--- src/rtl/fsum_sched.sv ---
// fsum_sched: channel-major sequencer for the full-sum accumulator engine.
// Define FSUM_SCHED_RELU_EN to zero negative final sums on out_data (fp16 ReLU).
module fsum_sched #(
  parameter int unsigned MAX_O_SIDE = 128,
  parameter int unsigned IDX_W      = 8
) (
  input  logic             clk,
  input  logic             rst,
  input  logic             start,
  input  logic [15:0]      cfg_i_channels,
  input  logic [IDX_W-1:0] cfg_o_bursts,
  input  logic             fifo_empty,
  output logic             eng_start,
  input  logic             eng_ready,
  input  logic [15:0]      eng_result,
  output logic [15:0]      i_channel_count,
  output logic [IDX_W-1:0] fsum_index,
  output logic             wb_en,
  output logic [15:0]      wb_data,
  output logic             out_valid,
  output logic [15:0]      out_data,
  output logic             busy,
  output logic             done,
  output logic             protocol_err
);

  typedef enum logic [2:0] {
    StIdle,
    StWaitData,
    StIssue,
    StWaitEng,
    StWrite,
    StAdvance,
    StDone
  } state_e;

  state_e state_q, state_d;

  logic [15:0]      ch_q, ch_d;
  logic [IDX_W-1:0] idx_q, idx_d;
  logic [15:0]      cfg_ch_q, cfg_ch_d;
  logic [IDX_W-1:0] cfg_ob_q, cfg_ob_d;
  logic [15:0]      res_q, res_d;
  logic [15:0]      out_data_q, out_data_d;
  logic             err_q, err_d;
  logic             eng_start_q, eng_start_d;
  logic             wb_en_q, wb_en_d;
  logic             out_valid_q, out_valid_d;
  logic             busy_q, busy_d;
  logic             done_q, done_d;

  logic [IDX_W-1:0] ob_clamped;
  logic [IDX_W:0]   idx_inc;

  function automatic logic [15:0] relu(input logic [15:0] x);
`ifdef FSUM_SCHED_RELU_EN
    return x[15] ? 16'h0000 : x;
`else
    return x;
`endif
  endfunction

  assign ob_clamped = (32'(cfg_o_bursts) > MAX_O_SIDE) ? IDX_W'(MAX_O_SIDE) : cfg_o_bursts;
  assign idx_inc    = {1'b0, idx_q} + (IDX_W+1)'(1);

  always_comb begin
    state_d    = state_q;
    ch_d       = ch_q;
    idx_d      = idx_q;
    cfg_ch_d   = cfg_ch_q;
    cfg_ob_d   = cfg_ob_q;
    res_d      = res_q;
    out_data_d = out_data_q;
    err_d      = err_q;

    unique case (state_q)
      StIdle: begin
        if (start) begin
          cfg_ch_d = cfg_i_channels;
          cfg_ob_d = ob_clamped;
          ch_d     = '0;
          idx_d    = '0;
          err_d    = 1'b0;
          state_d  = (cfg_i_channels == '0 || cfg_o_bursts == '0) ? StDone : StWaitData;
        end
      end
      StWaitData: begin
        if (!fifo_empty) state_d = StIssue;
      end
      StIssue: state_d = StWaitEng;
      StWaitEng: begin
        if (eng_ready) begin
          res_d      = eng_result;
          out_data_d = relu(eng_result);
          state_d    = StWrite;
        end
      end
      StWrite: begin
        // Step the counters on the way into ADVANCE so the new pair is visible there
        // and the completion test below sees the updated channel count.
        state_d = StAdvance;
        if (idx_inc == {1'b0, cfg_ob_q}) begin
          idx_d = '0;
          ch_d  = ch_q + 16'd1;
        end else begin
          idx_d = idx_inc[IDX_W-1:0];
        end
      end
      StAdvance: state_d = (ch_q == cfg_ch_q) ? StDone : StWaitData;
      StDone: begin
        ch_d    = '0;
        idx_d   = '0;
        state_d = StIdle;
      end
      default: state_d = StIdle;
    endcase

    if (eng_ready && state_q != StWaitEng) err_d = 1'b1;
  end

  // Moore outputs registered from the next state.
  always_comb begin
    eng_start_d = (state_d == StIssue);
    wb_en_d     = (state_d == StWrite);
    out_valid_d = (state_d == StWrite) && (ch_q == cfg_ch_q - 16'd1);
    busy_d      = (state_d != StIdle);
    done_d      = (state_d == StDone);
  end

  always_ff @(posedge clk or posedge rst) begin
    if (rst) begin
      state_q     <= StIdle;
      ch_q        <= '0;
      idx_q       <= '0;
      cfg_ch_q    <= '0;
      cfg_ob_q    <= '0;
      res_q       <= '0;
      out_data_q  <= '0;
      err_q       <= 1'b0;
      eng_start_q <= 1'b0;
      wb_en_q     <= 1'b0;
      out_valid_q <= 1'b0;
      busy_q      <= 1'b0;
      done_q      <= 1'b0;
    end else begin
      state_q     <= state_d;
      ch_q        <= ch_d;
      idx_q       <= idx_d;
      cfg_ch_q    <= cfg_ch_d;
      cfg_ob_q    <= cfg_ob_d;
      res_q       <= res_d;
      out_data_q  <= out_data_d;
      err_q       <= err_d;
      eng_start_q <= eng_start_d;
      wb_en_q     <= wb_en_d;
      out_valid_q <= out_valid_d;
      busy_q      <= busy_d;
      done_q      <= done_d;
    end
  end

  assign eng_start       = eng_start_q;
  assign i_channel_count = ch_q;
  assign fsum_index      = idx_q;
  assign wb_en           = wb_en_q;
  assign wb_data         = res_q;
  assign out_valid       = out_valid_q;
  assign out_data        = out_data_q;
  assign busy            = busy_q;
  assign done            = done_q;
  assign protocol_err    = err_q;

endmodule

--- config.mk ---
export PLATFORM = asap7
export DESIGN_NAME = fsum_sched
export DESIGN_NICKNAME = d
export VERILOG_FILES = /design/src/rtl/fsum_sched.sv
export SDC_FILE = /design/constraint.sdc
export NUM_CORES = 1
export LEC_CHECK = 0
export BUFFER_PORTS_ARGS = -buffer_cell BUFx2_ASAP7_75t_R
export CAP_MARGIN = 20
export CELL_PAD_IN_SITES_DETAIL_PLACEMENT = 0
export CELL_PAD_IN_SITES_GLOBAL_PLACEMENT = 1
export CORE_UTILIZATION = 30
export CORNER = WC
export DETAILED_ROUTE_END_ITERATION = 12
export PLACE_DENSITY = 0.58
export SYNTH_ARGS = -nofsm -noshare
export SYNTH_HDL_FRONTEND = slang
export SYNTH_SLANG_ARGS = --single-unit
--- constraint.sdc ---
# times in ps, capacitances in fF
create_clock -name clk -period 860 [get_ports clk]
set_input_delay 43 -clock clk [delete_from_list [all_inputs] [get_ports clk]]
set_output_delay 43 -clock clk [all_outputs]
set_load 1 [all_outputs]
# ---- After elaboration in Yosys (flattened, before gate mapping)
# Index checks and enable logic that the tools add are counted.
dict set report totals {
  ff_bits 73
  latch_bits 0
  ramBits 0
  mem_bits_ro 0
  wordCells 62
  n_memories 0
}
dict set report op_classes {
  add_sub_neg 3
  n_mul 0
  div 0
  order_cmp 1
  eq_ne 15
  shifts 0
  n_mux 16
  bitwise_logic 0
  reduce_logical 15
}
# operator count
set op_table {}
lappend op_table {{$pmux 16 s3} 1}
lappend op_table {{$eq 16x16->1} 2}
lappend op_table {{$mux 16} 2}
lappend op_table {{$mux 8} 3}
lappend op_table {{$pmux 8 s3} 1}
lappend op_table {{$pmux 3 s6} 1}
lappend op_table {{$add 16x1->16 const B} 1}
lappend op_table {{$logic_not 16->1} 1}
lappend op_table {{$sub 16x1->16 const B} 1}
lappend op_table {{$eq 3x3->1 const B} 5}
lappend op_table {{$mux 3} 5}
lappend op_table {{$add 8x1->9 const B} 1}
lappend op_table {{$eq 3x2->1 const B} 3}
lappend op_table {{$eq 9x8->1} 1}
lappend op_table {{$gt 8x8->1 const B} 1}
lappend op_table {{$logic_not 8->1} 1}
lappend op_table {{$reduce_and 2->1} 4}
lappend op_table {{$reduce_bool 3->1} 2}
lappend op_table {{$ne 2x2->1 const B} 2}
lappend op_table {{$reduce_bool 2->1} 2}
lappend op_table {{$eq 3x1->1 const B} 1}
lappend op_table {{$logic_not 3->1} 1}
lappend op_table {{$mux 1} 3}
lappend op_table {{$ne 3x2->1 const B} 1}
lappend op_table {{other kinds (3)} 4}

# ---- Depth between registers and ports, before layout
# Gate-level depths: netlist of the first run.
dict set report logic_depth {
  word_depth 7
  ltp_mapped 10
  mapped_depth_nobuf 7
}

# ---- Worst setup path after synthesis of the first run
# OpenSTA, ideal clock, no wires.
dict set report synth_timing {
  kind {register to register}
  from {register idx_q[1], in the netlist fsum_index[1]}
  to {register ch_q[14], in the netlist i_channel_count[14]}
  setup_ps 34.7
  arrival_time_ps 518.7
  required_time_ps 825.3
  slack_ps 306.5
  stages_incl_launch_ff 10
  n_path_buf 2
  period_less_slack_ps 553.5
  path_cell_list {DFFASRHQNx1 > OR4x1 > BUFx3 > OA21x2 > XNOR2x2 > AND4x1 > AND3x2 > BUFx3 > AND3x1 > AO21x1}
}
dict set report synth_between {
  elab_chain_cells 4
}
# element line_no
set synth_rtl {}
lappend synth_rtl {{from (decl)} 40} ;# logic [IDX_W-1:0] idx_q, idx_d;
lappend synth_rtl {{from (signal assigned)} 148} ;# idx_q <= idx_d;
lappend synth_rtl {{$add 8x1->9} 64} ;# assign idx_inc = {1'b0, idx_q} + (IDX_W+1)'(1);
lappend synth_rtl {{$eq 9x8->1} 102} ;# if (idx_inc == {1'b0, cfg_ob_q}) begin
lappend synth_rtl {{$ne 2x2->1 (no line)} n/a}
lappend synth_rtl {{$reduce_and 3->1 (no line)} n/a}
lappend synth_rtl {{to (signal assigned)} 147} ;# ch_q <= ch_d;
lappend synth_rtl {{to (decl)} 39} ;# logic [15:0] ch_q, ch_d;
# Every way passes these cells.
# A chain may end at the register's enable or synchronous reset.

# ---- Worst setup path after layout of the first run
dict set report layout_timing {
  from {register state_q[2]}
  to {register out_valid_q, in the netlist out_valid}
}
dict set report layout_between {
  elab_chain_cells 4
  elab_cells_between_ends 12
  cone_classes {eq/ne (6); mux (4); reduce/logical (2)}
}
# element line_no
set layout_rtl {}
lappend layout_rtl {{from (decl)} 37} ;# state_e state_q, state_d;
lappend layout_rtl {{from (signal assigned)} 132} ;# state_q <= StIdle;
lappend layout_rtl {{from (signal assigned)} 146} ;# state_q <= state_d;
lappend layout_rtl {{$eq 3x3->1, or another cell as far along} 76} ;# unique case (state_q)
lappend layout_rtl {{$pmux 3 s6 *} 76}
lappend layout_rtl {{$eq 3x3->1 *} 125} ;# out_valid_d = (state_d == StWrite) && (ch_q == cfg_ch_q - 16'd1);
lappend layout_rtl {{$logic_and 1x1->1 *} 125}
lappend layout_rtl {{net out_valid_d} 48} ;# logic out_valid_q, out_valid_d;
lappend layout_rtl {{to (signal assigned)} 156} ;# out_valid_q <= out_valid_d;
lappend layout_rtl {{to (decl)} 48}
# The timed path passes the listed nets; every way through them passes the cells marked *.

==> flow_summary.toml, run 1 <==
[global_route]
grt_pass1_wl_um = 2390
grt_start_max_net_pins = 43
grtUsageTotal = 0.0656
grt_pass1_vias = 4701
overflow = 0

[setup_path]
worst_path_largest_cell_delay_ps = 138
critPathRequiredTime_ps = 928
path_depth = 7
startpoint = "state_q[2]"
worstPathCellList = "INVx1 > OR4x1 > INVx1 > OA211x2 > AND5x1 > AND5x1 > AND4x1"
r2r_start = "state_q[2]"
criticalPathCategory = "flop to flop"
worst_r2r_path_depth = 7
critPathArrivalTime_ps = 776
cp_top_family = "simple AND/OR/NAND/NOR gates"
endpoint_kind = "flop"
cp_slowest_cell = "INVx1"
worstSetupStartpointType = "flop"
crit_buf_inv = 2
crit_fanout = 20

[yosys]
syn-cell-area_um2 = 65.5
synth_top_area_frac = 0.422
synthTopCellsByCount = "INVx1 (75), DFFASRHQNx1 (73), AO21x1 (39), OA21x2 (39), AND3x1 (38)"
synth_simple_gate_area_frac = 0.219
synth.ff_latch_count = 73
synth.most_common_cell = "INVx1"
async_reset_ff_frac = 1.00
yosys.area_share.adder = 0
synth_compound_area_frac = 0.178
synth_flop_cell = "DFFASRHQNx1"
yosysWarnings = 1
yosys.cell_types.count = 31
synth_comb_area_leader = "simple AND/OR/NAND/NOR gates"
synth_xor_area_frac = 0.0857
avgSynthCellArea_um2 = 0.134
syn_inst = 488
synthTopCellsByArea = "DFFASRHQNx1 (42%), OA21x2 (6.1%), AO21x1 (5.2%)"
yosysSeqAreaShare = 0.422
yosysTopAreaCell = "DFFASRHQNx1"

[layout]
drive_gt1_frac = 0.433
syn_to_final_growth_pct = 26.1
multi_input_area_um2 = 31.6
fin_cells = 806
final_nets = 738
n_antenna_cell = 0
nFillCells = 1095
regArea_um2 = 27.7

[die]
io_pins = 107
design.core.area_um2 = 215
die_h_um = 16.8
rows = 54
die_w_um = 16.8
fp.dieArea_um2 = 282
start_util = 0.305

[detailed_routing]
viasPerCell = 6.40
wl_per_cell_um = 1.91
first_pass_iters = 4
antenna_left = 0
drc = 0
num_vias = 5160
drt_iter0_markers = 115
wirelength_um = 1540

[clocking]
path_clk_slew_ps = 41
clock_path_buffers = 2
clock-sinks = 73
cts_tree = "built"
clkLatencyLatePin_ps = 95
cts_buffers = 9
clockRootBuffer = "BUFx4"
cts.repair.resized = 0
h-tree-depth = 3

[timing]
rsz0062_at_grt = "false"
fin_crit_sh = 0.823
fin_crit_ps = 708
slew_headroom = 0.257
hold_viol_final = 0
timing.hold.ws_ps = 5.53
tns_ps = 0
maxSlewViolCount = 0
skew_ps = 6.90
max_freq_mhz = 1410
setup_viol = 0
max_slew.worst_pin.slew_ps = 238

[hold_path]
hold_path.class = "input pin to flop"
holdCritStartpoint = "cfg_i_channels[14]"
min_path_cells = 3

[power]
power_uw = 352
power_density_mw_per_mm2 = 4260
cellLeakagePower_uw = 0.836
ir_drop_mv = 1.27

[place]
io_buffers = 106
gp_congestion = 0.533
placedCellCount = 738
dp_hpwl_um = 1160

[status]
status = "finished, final reports clean"

[run]
maxCapViolations = 0
where the power goes:
group	switching, uW	internal [uW]
clock	32.3	21.5
sequential	24.7	103
combinational	73.7	96.0
worst paths after layout:
kind | end | slack [ps]
setup / recovery | out_valid | 152
hold / removal | cfg_ch_q[14] | 6
setup reg to reg | out_valid | 152
hold reg to reg | protocol_err | 92
max in group asynchronous | cfg_ob_q[6] | 633
min in group asynchronous | i_channel_count[8] | 14
worst reg2reg max path, stage by stage (launching register included):
cell         delay (ps)
DFFASRHQNx1         127
INVx1                59
OR4x1               125
INVx1               139
OA211x2              64
AND5x1               57
AND5x1               63
AND4x1               46
routing by layer:
metal / vias to the layer above / track usage / routed length [um]
M1: 1974 / - / -
M3: 252 / 0.120 / 687
M4: 53 / 0.0172 / 106
M6: 0 / 0 / 0
M7: - / 0 / 0
M5: 0 / 0.0218 / 49
M2: 2881 / 0.164 / 697
flip-flops by register name (all words and copies together), names as in the netlist:
register / count
done: 1
i_channel_count: 16
protocol_err: 1
eng_start: 1
wb_en: 1
cfg_ob_q: 8
cfg_ch_q: 16
out_data: 16
out_valid: 1
state_q: 3
fsum_index: 8
busy: 1
stage by stage:
| step | util | setup WS (ps) | area (um2) |
|---|---|---|---|
| 6_report | 0.384 | 152 | 82.6 |
| 5_1_grt | 0.384 | 119 | 82.6 |
| 4_1_cts | 0.381 | 143 | 82.0 |
| 3_5_place_dp | 0.358 | 150 | 76.9 |
| 3_3_place_gp | 0.358 | 155 | 76.9 |
| 2_1_floorplan | - | 307 | 68.7 |
cells by family after synthesis:
| kind of cell | count (synthesis) |
|---|---|
| XOR/XNOR | 35 |
| buffers and inverters | 114 |
| AO/OA/AOI/OAI | 111 |
| AND/OR/NAND/NOR | 154 |
| flip-flops | 73 |
| other | 1 |
cells in the final DEF, fill, tap and decap left out:
master | synthesis | layout
BUFx2 | 34 | 160
INVx1 | 75 | 74
DFFASRHQNx1 | 73 | 73
TIEHIx1 | 1 | 73
AO21x1 | 39 | 39
OA21x2 | 39 | 39
AND3x1 | 38 | 38
OR2x2 | 27 | 27
NAND2x1 | 22 | 22
XNOR2x2 | 21 | 21
XOR2x2 | 14 | 14
OR3x1 | 11 | 11
OR4x1 | 10 | 10
AND2x2 | 10 | 10
OA211x2 | 10 | 10
AND4x1 | 10 | 10
BUFx4 | 0 | 9
AND5x1 | 8 | 8
OR5x1 | 7 | 7
NOR2x1 | 7 | 7
AO221x1 | 7 | 7
OAI21x1 | 3 | 3
AOI21x1 | 3 | 3
AO22x1 | 3 | 3
AND3x2 | 2 | 2
AOI22x1 | 2 | 2
AO32x1 | 2 | 2
OAI22x1 | 2 | 2
INVx3 | 0 | 2
INVx5 | 0 | 2
OA22x2 | 1 | 1
NOR3x1 | 1 | 1
NAND3x1 | 1 | 1
BUFx8 | 0 | 1
CKINVDCx6p67 | 0 | 1
INVx6 | 0 | 1
INVx4 | 0 | 1
BUFx3 | 5 | 1
what timing repair did:
action	in CTS	in global routing
hold buffers	43	9
setup buffers	0	0
endpoints found under the hold margin	82	9
area by class of cell:
class	instances	area share
multi-input cells	300	0.383
flip-flops and latches	73	0.335
repair buffers	161	0.142
inverters	75	0.0401
tie cells	73	0.0386
well taps	108	0.0381
clock buffers	10	0.0132
clock inverters	6	0.0101
No activity file was read; power rests on OpenSTA's default activity.
==> run 2: changes to the inputs <==
PLACE_DENSITY = 0.6   (was 0.58)
clock period = 590 ps   (was 860 ps; I/O delays follow)
==> flow_summary.toml, run 2 (synthesis gave the netlist of run 1 again) <==
[status]
status = "finished, final reports clean"

[clocking]
clockRootBuffer = "BUFx4"
cts_buffers = 9
h-tree-depth = 3
clock_path_buffers = 2
path_clk_slew_ps = 38
cts.repair.resized = 0
postCtsSetupBuffers = 0
cts_tree = "built"
clkLatencyLatePin_ps = 93
clock-sinks = 73
postCtsHoldBufs = 60

[detailed_routing]
m2Wirelength_um = 670
drc = 0
wirelength_um = 1510
wl_m3_um = 692
viasPerCell = 6.32
antenna_left = 0
wl_per_cell_um = 1.82
first_pass_iters = 3
num_vias = 5237
wl_m4_um = 107
highest_layer = "M5"
drt_iter0_markers = 104

[die]
die_w_um = 16.8
design.core.area_um2 = 215
die_h_um = 16.8
io_pins = 107
rows = 54
start_util = 0.305
fp.dieArea_um2 = 282

[timing]
slew_headroom = 0.432
fin_crit_ps = 568
tns_ps = 0
fin_crit_sh = 0.963
maxSlewViolCount = 0
rsz0062_at_grt = "false"
max_slew.worst_pin.slew_ps = 182
skew_ps = 6.41
max_freq_mhz = 1760
setup_viol = 0
timing.hold.ws_ps = 7.98
hold_viol_final = 0

[power]
cellLeakagePower_uw = 0.865
power_uw = 515
power_density_mw_per_mm2 = 6120
ir_drop_mv = 1.73

[setup_path]
worstSetupStartpointType = "flop"
crit_fanout = 16
worst_path_largest_cell_delay_ps = 109
critPathRequiredTime_ps = 655
endpoint_kind = "flop"
cp_slowest_cell = "DFFASRHQNx1"
critPathArrivalTime_ps = 634
criticalPathCategory = "flop to flop"
worstPathCellList = "OR4x1 > BUFx2 > OR2x2 > OA22x2 > AND5x1 > AOI22x1 > BUFx2 > AO21x1 > AO21x1"

[layout]
multi_input_area_um2 = 31.6
syn_to_final_growth_pct = 28.3
mostFrequentLayoutCell = "BUFx2"
regArea_um2 = 27.7
final_nets = 760
drive_gt1_frac = 0.450
final_cell_mix = "BUFx2 (181), INVx1 (74), DFFASRHQNx1 (73), TIEHIx1 (73)"
nFillCells = 1132
n_antenna_cell = 0
fin_cells = 828
finish.utilization = 0.391

[global_route]
overflow = 0
grtUsageTotal = 0.0654
grt_start_max_net_pins = 46
grt_pass1_vias = 4824
grt_pass1_wl_um = 2380

[place]
io_buffers = 106
gp_congestion = 0.546
placedCellCount = 752
dp_hpwl_um = 1150

[run]
maxCapViolations = 0

[hold_path]
hold_path.class = "input pin to flop"
run 2: worst paths after layout:
kind,from,end,slack (ps),depth (start not counted)
max in group asynchronous,rst,i_channel_count[11],415,5
worst min-delay path,cfg_o_bursts[3],cfg_ob_q[3],8,4
worst max register to register,fsum_index[3],i_channel_count[12],22,9
worst min register to register,protocol_err,protocol_err,87,1
worst max-delay path,fsum_index[3],i_channel_count[12],22,9
min in group asynchronous,rst,i_channel_count[14],12,4
run 2: critical path: cells and delay by family (launching register included):
family,cells,cell delay (ps)
AND/OR/NAND/NOR,3,171
AO/OA/AOI/OAI,4,136
buffers and inverters,2,119
flip-flops,1,109
run 2: power breakdown:
group	switching, uW	leakage (uW)	internal [uW]
clock network	43.1	0.0292	34.2
logic	112	0.669	143
registers	30.7	0.166	150
run 2: routing by layer:
layer | GRT usage | vias up
M7 | 0 | -
M6 | 0 | 0
M5 | 0.0194 | 0
M4 | 0.0181 | 46
M3 | 0.122 | 224
M2 | 0.161 | 2949
M1 | - | 2018
run 2: layout make-up:
class | count | share of cell area
clock inverter | 5 | 0.00555
tie | 73 | 0.0380
sequential | 73 | 0.329
inverter | 75 | 0.0394
multi-input combinational | 300 | 0.376
clock buffer | 11 | 0.0151
timing repair buffer | 183 | 0.159
tap | 108 | 0.0375
run 2: metrics by stage:
step	setup WS (ps)	instance area, um2
after floorplan	36.5	68.7
after global placement	38.0	78.0
after detailed placement	28.8	78.0
after CTS	23.6	84.1
after global routing	5.19	84.1
final	22.0	84.1
==> run 3: changes to the inputs <==
CORE_MARGIN = 1.2   (was default)
==> flow_summary.toml, run 3 (synthesis gave the netlist of run 1 again) <==
[status]
status = "finished, final reports clean"

[setup_path]
rrSetupSlack_ps = 28
worst_path_largest_cell_delay_ps = 107
worstPathCellList = "OR4x1 > OA21x2 > XNOR2x2 > AND4x1 > AND3x2 > AND5x1 > AO21x1"
cp_slowest_cell = "DFFASRHQNx1"
startpoint = "fsum_index[3]"
criticalPathCategory = "flop to flop"
crit_fanout = 15
critPathRequiredTime_ps = 655
r2r_start = "fsum_index[3]"
crit_buf_inv = 0
critPathArrivalTime_ps = 627
cp_top_family = "simple AND/OR/NAND/NOR gates"
endpoint_kind = "flop"
worstSetupStartpointType = "flop"

[timing]
maxSlewViolCount = 0
max_freq_mhz = 1780
slew_headroom = 0.314
tns_ps = 0
hold_viol_final = 0
setup_viol = 0
max_slew.worst_pin.slew_ps = 219
fin_crit_ps = 562
rsz0062_at_grt = "false"
fin_crit_sh = 0.952
timing.hold.ws_ps = 3.84
skew_ps = 5.71

[clocking]
h-tree-depth = 3
clock_path_buffers = 2
clockRootBuffer = "BUFx4"
path_clk_slew_ps = 35
clock-sinks = 73
clkLatencyLatePin_ps = 93
cts_tree = "built"
cts_buffers = 9
cts.repair.resized = 0
postCtsSetupBuffers = 0

[place]
io_buffers = 106
gp_congestion = 0.535
place_area_um2 = 77.9
dp_hpwl_um = 1170

[layout]
final_nets = 759
finish.utilization = 0.392
final_cell_mix = "BUFx2 (183), INVx1 (74), DFFASRHQNx1 (73), TIEHIx1 (73)"
mostFrequentLayoutCell = "BUFx2"
n_antenna_cell = 0
syn_to_final_growth_pct = 28.2
drive_gt1_frac = 0.449
finalInstanceArea_um2 = 84.0
nFillCells = 1082

[detailed_routing]
drt_iter0_markers = 129
wirelength_um = 1540
antenna_left = 0
wl_per_cell_um = 1.86
viasPerCell = 6.34
first_pass_iters = 4
drc = 0
num_vias = 5245

[power]
ir_drop_mv = 1.53
cellLeakagePower_uw = 0.864
power_density_mw_per_mm2 = 6160

[die]
start_util = 0.306
io_pins = 107
die_w_um = 17.2
fp.dieArea_um2 = 295
design.core.area_um2 = 214
rows = 54
die_h_um = 17.2

[hold_path]
hold_path.class = "input pin to async pin"

[global_route]
grt_pass1_wl_um = 2450
grt_start_max_net_pins = 47
overflow = 0
grtUsageTotal = 0.0637
grt_pass1_vias = 4812

[run]
maxCapViolations = 0
-- run 3: path summary, 6_finish.rpt --
path	end	depth (start not counted)
max	i_channel_count[6]	7
min	out_data[2]	3
max reg2reg	i_channel_count[6]	7
min reg2reg	protocol_err	1
max in group asynchronous	state_q[1]	4
min in group clk	cfg_ob_q[2]	4
-- run 3: stage by stage --
stage	setup slack, ps	total power (uW)	cells
final	28.1	517	827
after global routing	17.1	542	827
after CTS	31.9	522	827
after detailed placement	32.7	437	752
after global placement	41.3	436	752
after floorplan	36.5	394	560
-- run 3: report_power, final --
part	internal [uW]	switching [uW]
Sequential	151	30.5
Combinational	143	112
Clock	40.3	39.6
Total	334	183
-- run 3: metal layers --
layer / global-route usage / wire length (um) / vias to the layer above
M7: 0 / 0 / -
M2: 0.153 / 688 / 2922
M3: 0.120 / 701 / 260
M5: 0.0207 / 43 / 2
M1: - / - / 2016
M6: 0 / 0 / 0
M4: 0.0182 / 104 / 45
-- run 3: tightest hold or removal path: stages --
cell   delay, ps
BUFx2         23
BUFx2         29
INVx3         73
-- run 3: timing repair --
| item | 4_1_cts | 5_1_grt |
|---|---|---|
| hold buffers | 59 | 0 |
| setup endpoints to repair | 0 | 0 |
| hold endpoints to repair | 87 | 0 |
-- run 3: area by class of cell --
| class | instances | area, um2 | share of cell area |
|---|---|---|---|
| multi-input cells | 300 | 31.6 | 0.376 |
| flip-flops and latches | 73 | 27.7 | 0.329 |
| repair buffers | 182 | 13.3 | 0.158 |
| inverters | 75 | 3.31 | 0.0394 |
| tie cells | 73 | 3.19 | 0.0380 |
| well taps | 108 | 3.15 | 0.0375 |
| clock buffers | 15 | 1.69 | 0.0201 |
| clock inverters | 1 | 0.0875 | 0.00104 |
